## src/rtl/div_period_monitor.sv

```systemverilog
// Divided-clock health monitor: syncs div_clk, measures its period, tracks lock.
// Define DIV_MON_STICKY_ERR_EN to hold err high from the first error until reset.
module div_period_monitor #(
  parameter int RATIO  = 100,
  parameter int TOL    = 1,
  parameter int LOCK_N = 4,
  parameter int CNT_W  = 16
) (
  input  logic             clk,
  input  logic             rst,
  input  logic             div_clk,
  output logic             edge_tick,
  output logic [CNT_W-1:0] period,
  output logic             period_valid,
  output logic             locked,
  output logic             err
);

  localparam int MW = $clog2(LOCK_N + 1);

  localparam logic [CNT_W-1:0] LO  = CNT_W'(RATIO - TOL);
  localparam logic [CNT_W-1:0] HI  = CNT_W'(RATIO + TOL);
  localparam logic [CNT_W-1:0] TMO = CNT_W'(2 * RATIO);
  localparam logic [CNT_W-1:0] ONE = CNT_W'(1);

  localparam logic [MW-1:0] LAST = MW'(LOCK_N - 1);
  localparam logic [MW-1:0] MONE = MW'(1);

  typedef enum logic [1:0] {
    IDLE,
    MEAS,
    LOCKED
  } state_t;

  state_t state_q, state_d;

  logic             s1_q, s2_q, s3_q;
  logic [CNT_W-1:0] cnt_q, cnt_d;
  logic [CNT_W-1:0] period_q, period_d;
  logic [MW-1:0]    match_q, match_d;
  logic             tick_q;
  logic             pv_q, pv_d;
  logic             locked_q, locked_d;
  logic             err_q, err_d;
  logic             err_ev;
  logic             rise, ok, tmo;

  assign rise = s2_q & ~s3_q;
  assign ok   = (cnt_q >= LO) && (cnt_q <= HI);
  assign tmo  = (cnt_q >= TMO);

  // Counter saturates so a dead div_clk never wraps into a fake period.
  always_comb begin
    cnt_d = cnt_q + ONE;
    if (rise) begin
      cnt_d = ONE;
    end else if (&cnt_q) begin
      cnt_d = cnt_q;
    end
  end

  always_comb begin
    state_d  = state_q;
    match_d  = match_q;
    period_d = period_q;
    pv_d     = 1'b0;
    err_ev   = 1'b0;
    unique case (state_q)
      IDLE: begin
        if (rise) begin
          state_d = MEAS;
          match_d = '0;
        end
      end
      MEAS: begin
        if (rise) begin
          period_d = cnt_q;
          pv_d     = 1'b1;
          if (ok) begin
            match_d = match_q + MONE;
            if (match_q == LAST) begin
              state_d = LOCKED;
            end
          end else begin
            match_d = '0;
            err_ev  = 1'b1;
          end
        end else if (tmo) begin
          state_d = IDLE;
          match_d = '0;
          err_ev  = 1'b1;
        end
      end
      LOCKED: begin
        if (rise) begin
          period_d = cnt_q;
          pv_d     = 1'b1;
          if (!ok) begin
            state_d = MEAS;
            match_d = '0;
            err_ev  = 1'b1;
          end
        end else if (tmo) begin
          state_d = IDLE;
          match_d = '0;
          err_ev  = 1'b1;
        end
      end
      default: begin
        state_d = IDLE;
        match_d = '0;
      end
    endcase
  end

  assign locked_d = (state_d == LOCKED);

`ifdef DIV_MON_STICKY_ERR_EN
  assign err_d = err_q | err_ev;
`else
  assign err_d = err_ev;
`endif

  always_ff @(posedge clk) begin
    if (!rst) begin
      s1_q     <= 1'b0;
      s2_q     <= 1'b0;
      s3_q     <= 1'b0;
      cnt_q    <= '0;
      period_q <= '0;
      match_q  <= '0;
      state_q  <= IDLE;
      tick_q   <= 1'b0;
      pv_q     <= 1'b0;
      locked_q <= 1'b0;
      err_q    <= 1'b0;
    end else begin
      s1_q     <= div_clk;
      s2_q     <= s1_q;
      s3_q     <= s2_q;
      cnt_q    <= cnt_d;
      period_q <= period_d;
      match_q  <= match_d;
      state_q  <= state_d;
      tick_q   <= rise;
      pv_q     <= pv_d;
      locked_q <= locked_d;
      err_q    <= err_d;
    end
  end

  assign edge_tick    = tick_q;
  assign period       = period_q;
  assign period_valid = pv_q;
  assign locked       = locked_q;
  assign err          = err_q;

endmodule

```

## config.mk

```make
export PLATFORM = ihp-sg13g2
export DESIGN_NAME = div_period_monitor
export DESIGN_NICKNAME = d
export VERILOG_FILES = /design/src/rtl/div_period_monitor.sv
export SDC_FILE = /design/constraint.sdc
export NUM_CORES = 1
export LEC_CHECK = 0
export BUFFER_PORTS_ARGS = -buffer_cell sg13g2_buf_2
export CAP_MARGIN = 10
export CORE_MARGIN = 18
export CORE_UTILIZATION = 50
export DETAILED_ROUTE_END_ITERATION = 12
export PLACE_DENSITY = 0.71
export RECOVER_POWER = 25
export SKIP_LAST_GASP = 1
export SYNTH_ARGS = -nofsm -noshare
export SYNTH_HDL_FRONTEND = slang
export SYNTH_SLANG_ARGS = --single-unit
```

## constraint.sdc

```tcl
create_clock -name clk -period 3.1 [get_ports clk]
set_clock_uncertainty 0.05 [all_clocks]
set_input_delay 0.155 -clock clk [delete_from_list [all_inputs] [get_ports clk]]
set_output_delay 0.155 -clock clk [all_outputs]
set_load 0.01 [all_outputs]
```

== Yosys cells after proc, flatten, opt, wreduce, memory -nomap -nowiden ==
Cells that the tools add are included.

* Flip-flop bits (word level): 44
* Output and inout port bits: 20
* Logic and storage cells: 56

* Add/sub/neg operators: 2
* Order comparisons: 3
* Equal/unequal tests: 7
* Muxes and demuxes: 21
* Bitwise operators: 3
* Reductions and logical operators: 8

{| class="wikitable"
|+ Operators with widths
! operator !! count
|-
| $mux 3 || 6
|-
| $add 16x1->16 const B || 1
|-
| $ge 16x7->1 const B || 1
|-
| $ge 16x8->1 const B || 1
|-
| $le 16x7->1 const B || 1
|-
| $reduce_and 16->1 || 1
|-
| $mux 2 || 7
|-
| $pmux 3 s3 || 1
|-
| $mux 1 || 6
|-
| $pmux 2 s3 || 1
|-
| $reduce_and 2->1 || 3
|-
| $eq 2x2->1 const B || 2
|-
| $ne 2x2->1 const B || 2
|-
| $reduce_or 2->1 || 2
|-
| $add 3x1->3 const B || 1
|-
| $eq 3x2->1 const B || 1
|-
| $ne 3x3->1 const B || 1
|-
| $eq 2x1->1 const B || 1
|-
| $logic_not 2->1 || 1
|-
| $not 1->1 || 2
|-
| $and 1x1->1 || 1
|-
| $logic_and 1x1->1 || 1
|}

== Depth between registers and ports, before layout ==
Gate-level depths: netlist of run 1.

* Word-level depth: 6
* Depth in mapped cells: 7

== Worst setup path before layout of run 1 ==
Ideal clock, no wire load.

* Path kind: register to register
* Start point: reg cnt_q[1]
* End point: reg cnt_q[12]
* Setup time: 0.116 ns
* Arrival time: 1.028 ns
* Data required time: 2.934 ns
* Path slack: 1.906 ns
* Stages on the path, launching flop included: 6
* Buffers on the path: 0
* Cells stage by stage: dfrbpq_1 -> nand3_1 -> nor4_2 -> nand3_1 -> mux2_1 -> and2_1

* Word-level cells in the longest chain between the ends: 1
* Elaborated cells between the ends (all ways): 2

{| class="wikitable"
|+ RTL lines
! what !! RTL line !! RTL
|-
| start: declaration || 38 || <nowiki>logic [CNT_W-1:0] cnt_q, cnt_d;</nowiki>
|-
| start signal: assignment || 141 || <nowiki>cnt_q <= cnt_d;</nowiki>
|-
| $add 16x1->16 or $reduce_and 16->1 (tied branches) || 54, 57 ||
|}

Several ways; a longest one is shown, not always the timed one.
A chain may end at the register's enable or synchronous reset.

== Worst setup path in the final report of run 1 ==
* Start point: reg cnt_q[1]
* End point: reg cnt_q[4]

Same word-level chain as after synthesis.

==> results of run 1 <==
power by group through the flow:
stage | clock (mW) | combinational (mW) | sequential [mW]
finish | 0.237 | 0.0297 | 0.759
global placement | 0 | 0.0282 | 0.769
global route | 0.270 | 0.0342 | 0.758
detailed placement | 0 | 0.0290 | 0.769
CTS | 0.246 | 0.0291 | 0.759
floorplan | 0 | 0.0226 | 0.767
logic make-up after synthesis:
logic type / synth area share (%)
and+or+nand+nor: 24.62
AOI/OAI and AO/OA: 15.40
DFF: 54.03
buffers and inverters: 3.816
xor gates and xnor gates: 1.489
muxes: 0.4653
other: 0.1861
routing by layer:
layer | track usage (%) | routed length, µm
Metal5 | 0 | 0
Metal4 | 0.1224 | 75
Metal3 | 9.424 | 2761
Metal2 | 16.22 | 3663
synthesized netlist by cell type:
cell      number  area (µm²)
mux2_1         1       18.14
a21o_1         5       63.50
nor2_2         1       10.89
nand3_1        9       81.65
dfrbpq_1      43        2107
or2_2          1       10.89
and2_1         9       81.65
a221oi_1       2       29.03
nand2b_1       5       45.36
nand4_1        5       54.43
or2_1          4       36.29
xnor2_1        3       43.55
nor3_1         9       81.65
inv_1          8       43.55
and4_1         1       14.52
nor4_2         3       65.32
buf_2          1       9.072
or4_2          1       16.33
or4_1          1       14.52
a21oi_1       28       254.0
buf_8          1       23.59
tiehi          1       7.258
or3_1          2       25.40
nand3b_1       4       50.80
nor2b_1        2       18.14
nor4_1         3       32.66
xor2_1         1       14.52
nand2_1       31       225.0
buf_1         10       72.58
nor2_1        13       94.35
o21ai_1       28       254.0
layout make-up:
| type | instances | area (µm²) | share of cell area (%) |
|---|---|---|---|
| Clock buffer | 9 | 130.6 | 2.889 |
| Clock inverter | 5 | 27.22 | 0.6019 |
| Inverter | 8 | 43.55 | 0.9631 |
| Multi-Input combinational cell | 172 | 1637 | 36.20 |
| Sequential cell | 43 | 2107 | 46.59 |
| Tie cell | 43 | 312.1 | 6.902 |
| Timing Repair Buffer | 34 | 264.9 | 5.859 |
sequential cells by signal, summed over array words and instances, names as in the netlist:
signal	flops
err	1
s3_q	1
cnt_q	16
locked	1
period_valid	1
s1_q	1
edge_tick	1
match_q	3
s2_q	1
period	16
state_q	1
worst min path at each step:
stage / to
2_1_floorplan: s1_q
3_5_place_dp: s2_q
5_1_grt: s1_q
6_report: s1_q
3_3_place_gp: s2_q
4_1_cts: s1_q
stage by stage:
step	instances	setup slack, ps
6_report	314	1694
5_1_grt	314	1525
4_1_cts	314	1694
3_5_place_dp	300	1724
3_3_place_gp	300	1742
2_1_floorplan	278	1906
cells in the final DEF, fill, tap and decap left out, drive strengths merged, types with 4 or more instances in the layout:
cell,synthesis,layout
nor4,6,6
inv,8,13
o21ai,28,28
or2,5,5
nand2,31,31
nand3,9,9
a21o,5,5
tiehi,1,43
buf,12,43
nand4,5,5
a21oi,28,28
dfrbpq,43,43
nand2b,5,5
nor2,14,14
nor3,9,9
and2,9,9
nand3b,4,4
==> run summary, run 1 <==
Status - finished, final reports clean
CTS Sinks - 43
Int Power - 873.9 µW
Lkg Pwr - 208.8 nW
Fillcell total - 422
Critical Path Start Type - flip-flop
Crit-path cells - nand3_1, nor4_2, a21oi_1, a21o_1, a21oi_1
Final setup viols - 0
Gr usage total - 6.217%
Post-CTS sizing - 0
FF-to-FF setup slack - 1690 ps
Setup_tns - 0 ps
Tcrit/Tclk final - 45.35%
CTS tree - done
Worst-Margin Slew - 278.5 ps
Achievable Freq - 0.7114 GHz
Drt first pass iters - 4
# diodes - 0
NetSw - 151.6 µW
Max-Cap Viols - 0
Levels on crit path - 5
Buffers & Inverters on Critical Path - 0
Chip width - 124.3 µm
Worst Path Required - 3150 ps
Reg2Reg Depth - 5
GP Congestion - 0.4564
Top cell by count, worst path - a21oi_1
CP Max Fanout - 6
Initial antenna violation count - 0
Buffers added on ports - 22
Gr ovfl total - 0
DRC - 0
Count of final hold-check violations - 0
Via density - 5.678
Clock latency on the worst-skew pair - 230 ps
Switching share of total power - 14.78%
Yosys warning count - 1
Register area share after synthesis - 54.03%
Well-Tap Cells - 0
Max incr delay on CP - 280 ps
Antenna-violating nets left - 0
Post-Route WL - 6.500 mm
Clock power share - 23.1%
Chip Height - 124.3 µm
Slew headroom - 88.89%
Vias - 1783
# H-tree levels - 3
Num CTS Buffers - 9
WL/cell - 20.70 µm
Pin count of the biggest net entering global routing - 9
Final Max Tran Viols - 0
Nature of the critical path endpoint - flip-flop
Tot Pwr - 1.026 mW
Worst Setup EP - cnt_q[4]
Vias in the first global route - 1851
Clk buf depth - 2
Area delta synth->final - 15.96%
Critical path's top delay family - simple AND/OR/NAND/NOR gates
Hold_sp - div_clk
Syn Area/Cell - 16.52 µm²
Mapped Area - 3899 µm²
Max-fanout violation count - 0
First-pass GRT wire length - 10.88 mm
Starting Density - 51.06%
Slowest cell on crit path - nand3_1
CP startpoint - cnt_q[1]
Critical path type - flip-flop to flip-flop
Worst hold slack - 35.14 ps
Placed Area - 4385 µm²
Hold depth - 2
Sequential share of power - 74.0%
Rows - 23
Final worst path period need - 1406 ps
Post-Syn Instances - 236
Die area - 15450 µm²
RSZ-0062 raised after global routing - false
Crit path arrival time - 1460 ps
Root Driver - buf_4
Core area - 7637 µm²
Combinational Power Share - 2.9%
Yosys cell types - 31
I/O Pins - 23
Dpl hpwl - 4.879 mm
R2r startpoint - cnt_q[1]
Number of synthesized register bits - 43
RR Endpoint - cnt_q[4]
Pwr dens - 226.9 nW/µm²
Share of cells above drive strength 1 - 7.962%
DRC violation total after the first TritonRoute iteration - 87
Cts-stage hold buffer count - 0
Min-Delay Path Class - input port to flip-flop
Fin util - 59.21%
Reg clk slew, reported paths - 40 ps
Fin nets - 314
Post-CTS setup buffer count - 0
Design area - 4521 µm²
Maximum vdd drop - 1.486 mV
No activity file was read; power rests on OpenSTA's default activity.
==> inputs of run 2 (changes only) <==
--- a/config.mk
+++ b/config.mk
@@ -5,12 +5,13 @@
 export SDC_FILE = /design/constraint.sdc
 export NUM_CORES = 1
 export LEC_CHECK = 0
+export ABC_AREA = 1
 export BUFFER_PORTS_ARGS = -buffer_cell sg13g2_buf_2
 export CAP_MARGIN = 10
 export CORE_MARGIN = 18
 export CORE_UTILIZATION = 50
 export DETAILED_ROUTE_END_ITERATION = 12
-export PLACE_DENSITY = 0.71
+export PLACE_DENSITY = 0.72
 export RECOVER_POWER = 25
 export SKIP_LAST_GASP = 1
 export SYNTH_ARGS = -nofsm -noshare
==> constraint.sdc (replaced) <==
create_clock -name clk -period 1.3 [get_ports clk]
set_clock_uncertainty 0.05 [all_clocks]
set_input_delay 0.065 -clock clk [delete_from_list [all_inputs] [get_ports clk]]
set_output_delay 0.065 -clock clk [all_outputs]
set_load 0.01 [all_outputs]
==> run 2 against run 1 <==
  * Combinational power rose to 3.3 times the previous value
  * Wire length is 8.9% lower
  * Global-route usage fell by 0.29 points
  * Sequential power rose by 140%
  * Sequential share of layout area fell by 1.3 points
  * Sequential cell count unchanged
  * Power rose by 140%
  * Critical path type unchanged
  * Highest routed layer unchanged
==> run summary, run 2 <==
Status - finished, final reports clean
Commonest non-fill, non-tap cell in the layout - tiehi
Max-fanout violation count - 0
Max-Cap Viols - 0
WL/cell - 17.46 µm
Yosys warning count - 1
Metal4 WL - 127 µm
DRC - 0
Crit path arrival time - 1300 ps
Register area share after synthesis - 56.44%
RSZ-0062 raised after global routing - true
First-pass GRT wire length - 9.720 mm
Clock latency on the worst-skew pair - 230 ps
Share of cells above drive strength 1 - 17.11%
Well-Tap Cells - 0
Fin util - 65.77%
Initial antenna violation count - 0
Pin count of the biggest net entering global routing - 9
Count leader, synth - dfrbpq_1
Chip width - 122.4 µm
Metal3 WL post-DR - 2.735 mm
Layout Cells excl Fill - 339
Starting Density - 52.23%
GP Congestion - 0.4468
CTS tree - done
Placed instance count - 312
# H-tree levels - 3
Worst-Margin Slew - 205.0 ps
Area delta synth->final - 25.91%
Post-synth top area share - 56.44%
Multi-input logic area - 1372 µm²
Final worst path period need - 1243 ps
Final setup viols - 0
Lkg Pwr - 168.1 nW
Yosys cell types - 18
Fin nets - 337
Reg clk slew, reported paths - 50 ps
Clk buf depth - 2
Tot Pwr - 2.496 mW
Final Max Tran Viols - 0
Number of synthesized register bits - 43
Drt first pass iters - 4
Worst Path Required - 1360 ps
Setup_tns - 0 ps
Rows - 22
Critical path type - flip-flop to flip-flop
Critical Path Start Type - flip-flop
Top FF cell, synth - dfrbpq_1
Max layer used - Metal4
CP Max Fanout - 4
Pwr dens - 531.2 nW/µm²
Achievable Freq - 0.8044 GHz
Die area - 14980 µm²
Gr usage total - 5.932%
Count of final hold-check violations - 0
Tcrit/Tclk final - 95.63%
Top area cells in the synthesized netlist - dfrbpq_1 (56%), a21oi_1 (6.1%), nand2_1 (5.8%), inv_1 (5.7%), o21ai_1 (4.6%)
Antenna-violating nets left - 0
Post-Route WL - 5.919 mm
Num CTS Buffers - 9
Min-Delay Path Class - flip-flop to flip-flop
Metal2 WL - 3.057 mm
# diodes - 0
Via density - 5.068
Root Driver - buf_4
Slew headroom - 91.82%
Vias - 1718
FF+latch area - 2126 µm²
Post-Syn Instances - 230
Post-synth top area cell - dfrbpq_1
Vias in the first global route - 1741
CTS Sinks - 43
Core area - 7145 µm²
DRC violation total after the first TritonRoute iteration - 112
FF-to-FF setup slack - 60 ps
Gr ovfl total - 0
Dpl hpwl - 4.536 mm
Top cells by count, synth - dfrbpq_1 (43), inv_1 (39), nand2_1 (30), a21oi_1 (25), o21ai_1 (19)
Chip Height - 122.4 µm
Buffers added on ports - 22
Nature of the critical path endpoint - flip-flop
I/O Pins - 23
Syn Area/Cell - 16.23 µm²
Most frequent cells in the layout - tiehi (43), inv_1 (42), buf_1 (41)
Fillcell total - 388
Maximum vdd drop - 4.964 mV
Mapped Area - 3732 µm²
[run 2: cell types whose count changed after synthesis, sizes merged, moves of 5 or more]
cell	change
a21o	-5
a21oi	+7
and2	-9
inv	+31
nor4	-6
o21ai	-9
or2	-5
xnor2	+8
[run 2: final cells by class]
| cell class | instances | share of cell area (%) |
|---|---|---|
| Inverter | 39 | 4.672 |
| Tie cell | 43 | 6.641 |
| Sequential cell | 43 | 45.25 |
| Timing Repair Buffer | 59 | 10.58 |
| Clock inverter | 5 | 0.5792 |
| Multi-Input combinational cell | 139 | 29.19 |
| Clock buffer | 11 | 3.089 |
[run 2: logic make-up after synthesis]
group           after synthesis  synth area share (%)
compound gates               54                 14.58
simple gates                 72                 16.29
buf+inv                      47                 7.438
other cells                   1                0.1945
flops                        43                 56.44
xor+xnor                     13                 5.056
[run 2: final timing paths]
| kind | from | end | cells after the start |
|---|---|---|---|
| worst min-delay path | s1_q | s2_q | 2 |
| worst max register to register | cnt_q[1] | match_q[2] | 10 |
| worst min register to register | s1_q | s2_q | 2 |
| worst max-delay path | cnt_q[1] | match_q[2] | 10 |
[run 2: worst max-delay path: stages, from the launching register on]
cell	delay [ps]
dfrbpq_2	210
nand2_2	60
buf_1	70
nand2_1	50
nand3_1	160
nor3_2	120
buf_1	110
nand3_1	70
nand3_1	70
nand3_1	100
nand2_1	40
[run 2: power breakdown]
| part | total [mW] | internal, mW | switching [mW] |
|---|---|---|---|
| Combinational | 0.0970 | 0.0340 | 0.0629 |
| Sequential | 1.82 | 1.81 | 0.00897 |
| Clock | 0.578 | 0.283 | 0.295 |
[run 2: timing repair]
action	4_1_cts	5_1_grt
pin swaps	0	12
endpoints found under the setup margin	2	20
setup buffers	0	8
hold buffers	3	0
gates resized for setup	1	19
endpoints found under the hold margin	4	0
[run 2: stage by stage]
stage | setup WS [ps] | hold WS [ps] | instance area (µm²)
2_1_floorplan | -0.7568 | 98.13 | 4042
5_1_grt | -65.70 | 227.1 | 4699
6_report | 56.78 | 209.0 | 4699
3_3_place_gp | 12.78 | 163.2 | 4376
4_1_cts | 25.31 | 212.9 | 4605
3_5_place_dp | 7.343 | 167.3 | 4376
[run 2: metal layers]
layer / up-vias / global-route usage [%]
Metal5: - / 0
Metal4: 0 / 0
Metal3: 35 / 9.744
Metal2: 737 / 14.53
Metal1: 946 / -
==> inputs of run 3 (changes only) <==
--- a/config.mk
+++ b/config.mk
@@ -8,7 +8,6 @@
 export ABC_AREA = 1
 export BUFFER_PORTS_ARGS = -buffer_cell sg13g2_buf_2
 export CAP_MARGIN = 10
-export CORE_MARGIN = 18
 export CORE_UTILIZATION = 50
 export DETAILED_ROUTE_END_ITERATION = 12
 export PLACE_DENSITY = 0.72
==> run 3 against run 2 <==
  * The run now ends with negative setup slack unresolved
  * Wire length rose by 5.2%
  * Maximum frequency fell by 6.5%
  * Clock-buffer cell count did not move
  * Critical path depth fell by 3
  * Non-clock buffer count rose by 7
  * Power rose by 0.35%
  * Cell area rose by 1.2%
  * First-iteration DRC count fell by 6.3%
  * Clock power rose by 0.7%
==> run summary, run 3 (synthesized netlist as in run 2, its figures left out) <==
Gr usage total - 6.100%
Core area - 7145 µm²
Root Driver - buf_4
Clk buf depth - 2
Final setup viols - 12
Slew headroom - 92.40%
Lkg Pwr - 171.5 nW
Fillcell total - 365
Hold_sp - s1_q
Buffers added on ports - 22
Clock latency on the worst-skew pair - 230 ps
FF+latch area - 2117 µm²
Pwr dens - 526.7 nW/µm²
Starting Density - 52.23%
Drt first pass iters - 4
Count of final hold-check violations - 0
Vias in the first global route - 1739
Crit path arrival time - 1390 ps
Chip Height - 121.4 µm
CP Max Fanout - 5
DRC violation total after the first TritonRoute iteration - 105
Dpl hpwl - 4.625 mm
Vias - 1738
Placed Area - 4398 µm²
Max-fanout violation count - 0
Share of cells above drive strength 1 - 16.76%
Final Max Tran Viols - 0
Via density - 5.023
Post-Route WL - 6.224 mm
Well-Tap Cells - 0
Fin nets - 344
Most frequent cells in the layout - buf_1 (44), tiehi (43), inv_1 (42)
Chip width - 121.4 µm
Maximum vdd drop - 8.560 mV
Initial antenna violation count - 0
Die area - 14740 µm²
Min-Delay Path Class - flip-flop to flip-flop
Tcrit/Tclk final - 102.2%
CTS Sinks - 43
Gr ovfl total - 0
Max-Cap Viols - 0
Nature of the critical path endpoint - flip-flop
Reg clk slew, reported paths - 50 ps
DRC - 0
Critical path type - flip-flop to flip-flop
GP Congestion - 0.4471
Multi-input logic area - 1375 µm²
R2r startpoint - cnt_q[2]
Failing checks - negative setup slack
Final WS setup - -28.93 ps
Rows - 22
Worst-Margin Slew - 190.6 ps
Commonest non-fill, non-tap cell in the layout - buf_1
Achievable Freq - 0.7525 GHz
Pin count of the biggest net entering global routing - 9
# H-tree levels - 3
CP startpoint - cnt_q[2]
First-pass GRT wire length - 9.914 mm
Design area - 4756 µm²
# diodes - 0
Final worst path period need - 1329 ps
Num CTS Buffers - 9
Area delta synth->final - 27.42%
WL/cell - 17.99 µm
Worst Path Required - 1360 ps
RSZ-0062 raised after global routing - true
Status - finished, violations left
Fin util - 66.56%
CTS tree - done
I/O Pins - 23
Critical Path Start Type - flip-flop
Antenna-violating nets left - 0
==> run 3: cell count changes in the layout (fill, tap and decap cells not counted), sizes merged <==
cell / before / now
buf: 67 / 74
==> run 3: worst paths after layout <==
check                                end  slack (ps)  cells after the start
worst min register to register      s2_q         210                      2
worst max register to register  cnt_q[6]         -30                      7
worst min-delay path                s2_q         210                      2
worst max-delay path            cnt_q[6]         -30                      7
==> run 3: area by class of cell <==
type	instances	area share (%)
clock buffer	11	3.052
clock inverter	5	0.5723
inverter	39	4.617
multi-input combinational	139	28.92
sequential	43	44.52
tie	43	6.562
timing repair buffer	66	11.75
==> run 3: timing repair <==
| action | in CTS | in global routing |
|---|---|---|
| hold buffers | 3 | 0 |
| endpoints found under the setup margin | 10 | 20 |
| gates resized for setup | 2 | 17 |
| endpoints found under the hold margin | 4 | 0 |
| setup buffers | 2 | 9 |
| pin swaps | 0 | 5 |
==> run 3: through the flow <==
step | worst slack (ps) | power, mW | hold WS, ps | setup TNS (ps) | instances
6_report | -28.93 | 2.505 | 211.2 | -158.9 | 346
5_1_grt | -161.1 | 2.588 | 231.6 | -2116 | 346
4_1_cts | -1.049 | 2.512 | 215.0 | -1.807 | 337
3_5_place_dp | -37.77 | 1.927 | 166.1 | -118.6 | 316
3_3_place_gp | -7.333 | 1.926 | 164.4 | -15.05 | 316
2_1_floorplan | -0.7568 | 1.901 | 98.13 | -6.441 | 272
==> run 3: power by group <==
group          switching (mW)  internal (mW)
registers             0.00883           1.81
logic                  0.0658         0.0368
clock network           0.299          0.283
==> run 3: layer usage <==
layer	share of wire (%)	wire length, µm	GRT usage [%]
Metal2	53	3319	15.48
Metal3	45	2787	9.604
Metal4	1.9	117	0
Metal5	0	0	0
==> run 3: critical path, cell delays in order (launching register included) <==
cell and delay, ps:
dfrbpq_2 210, nand3_1 150, nor3_2 130, nand4_1 150, nor3_2 110, nand4_1 160
buf_2 170, a21oi_2 70
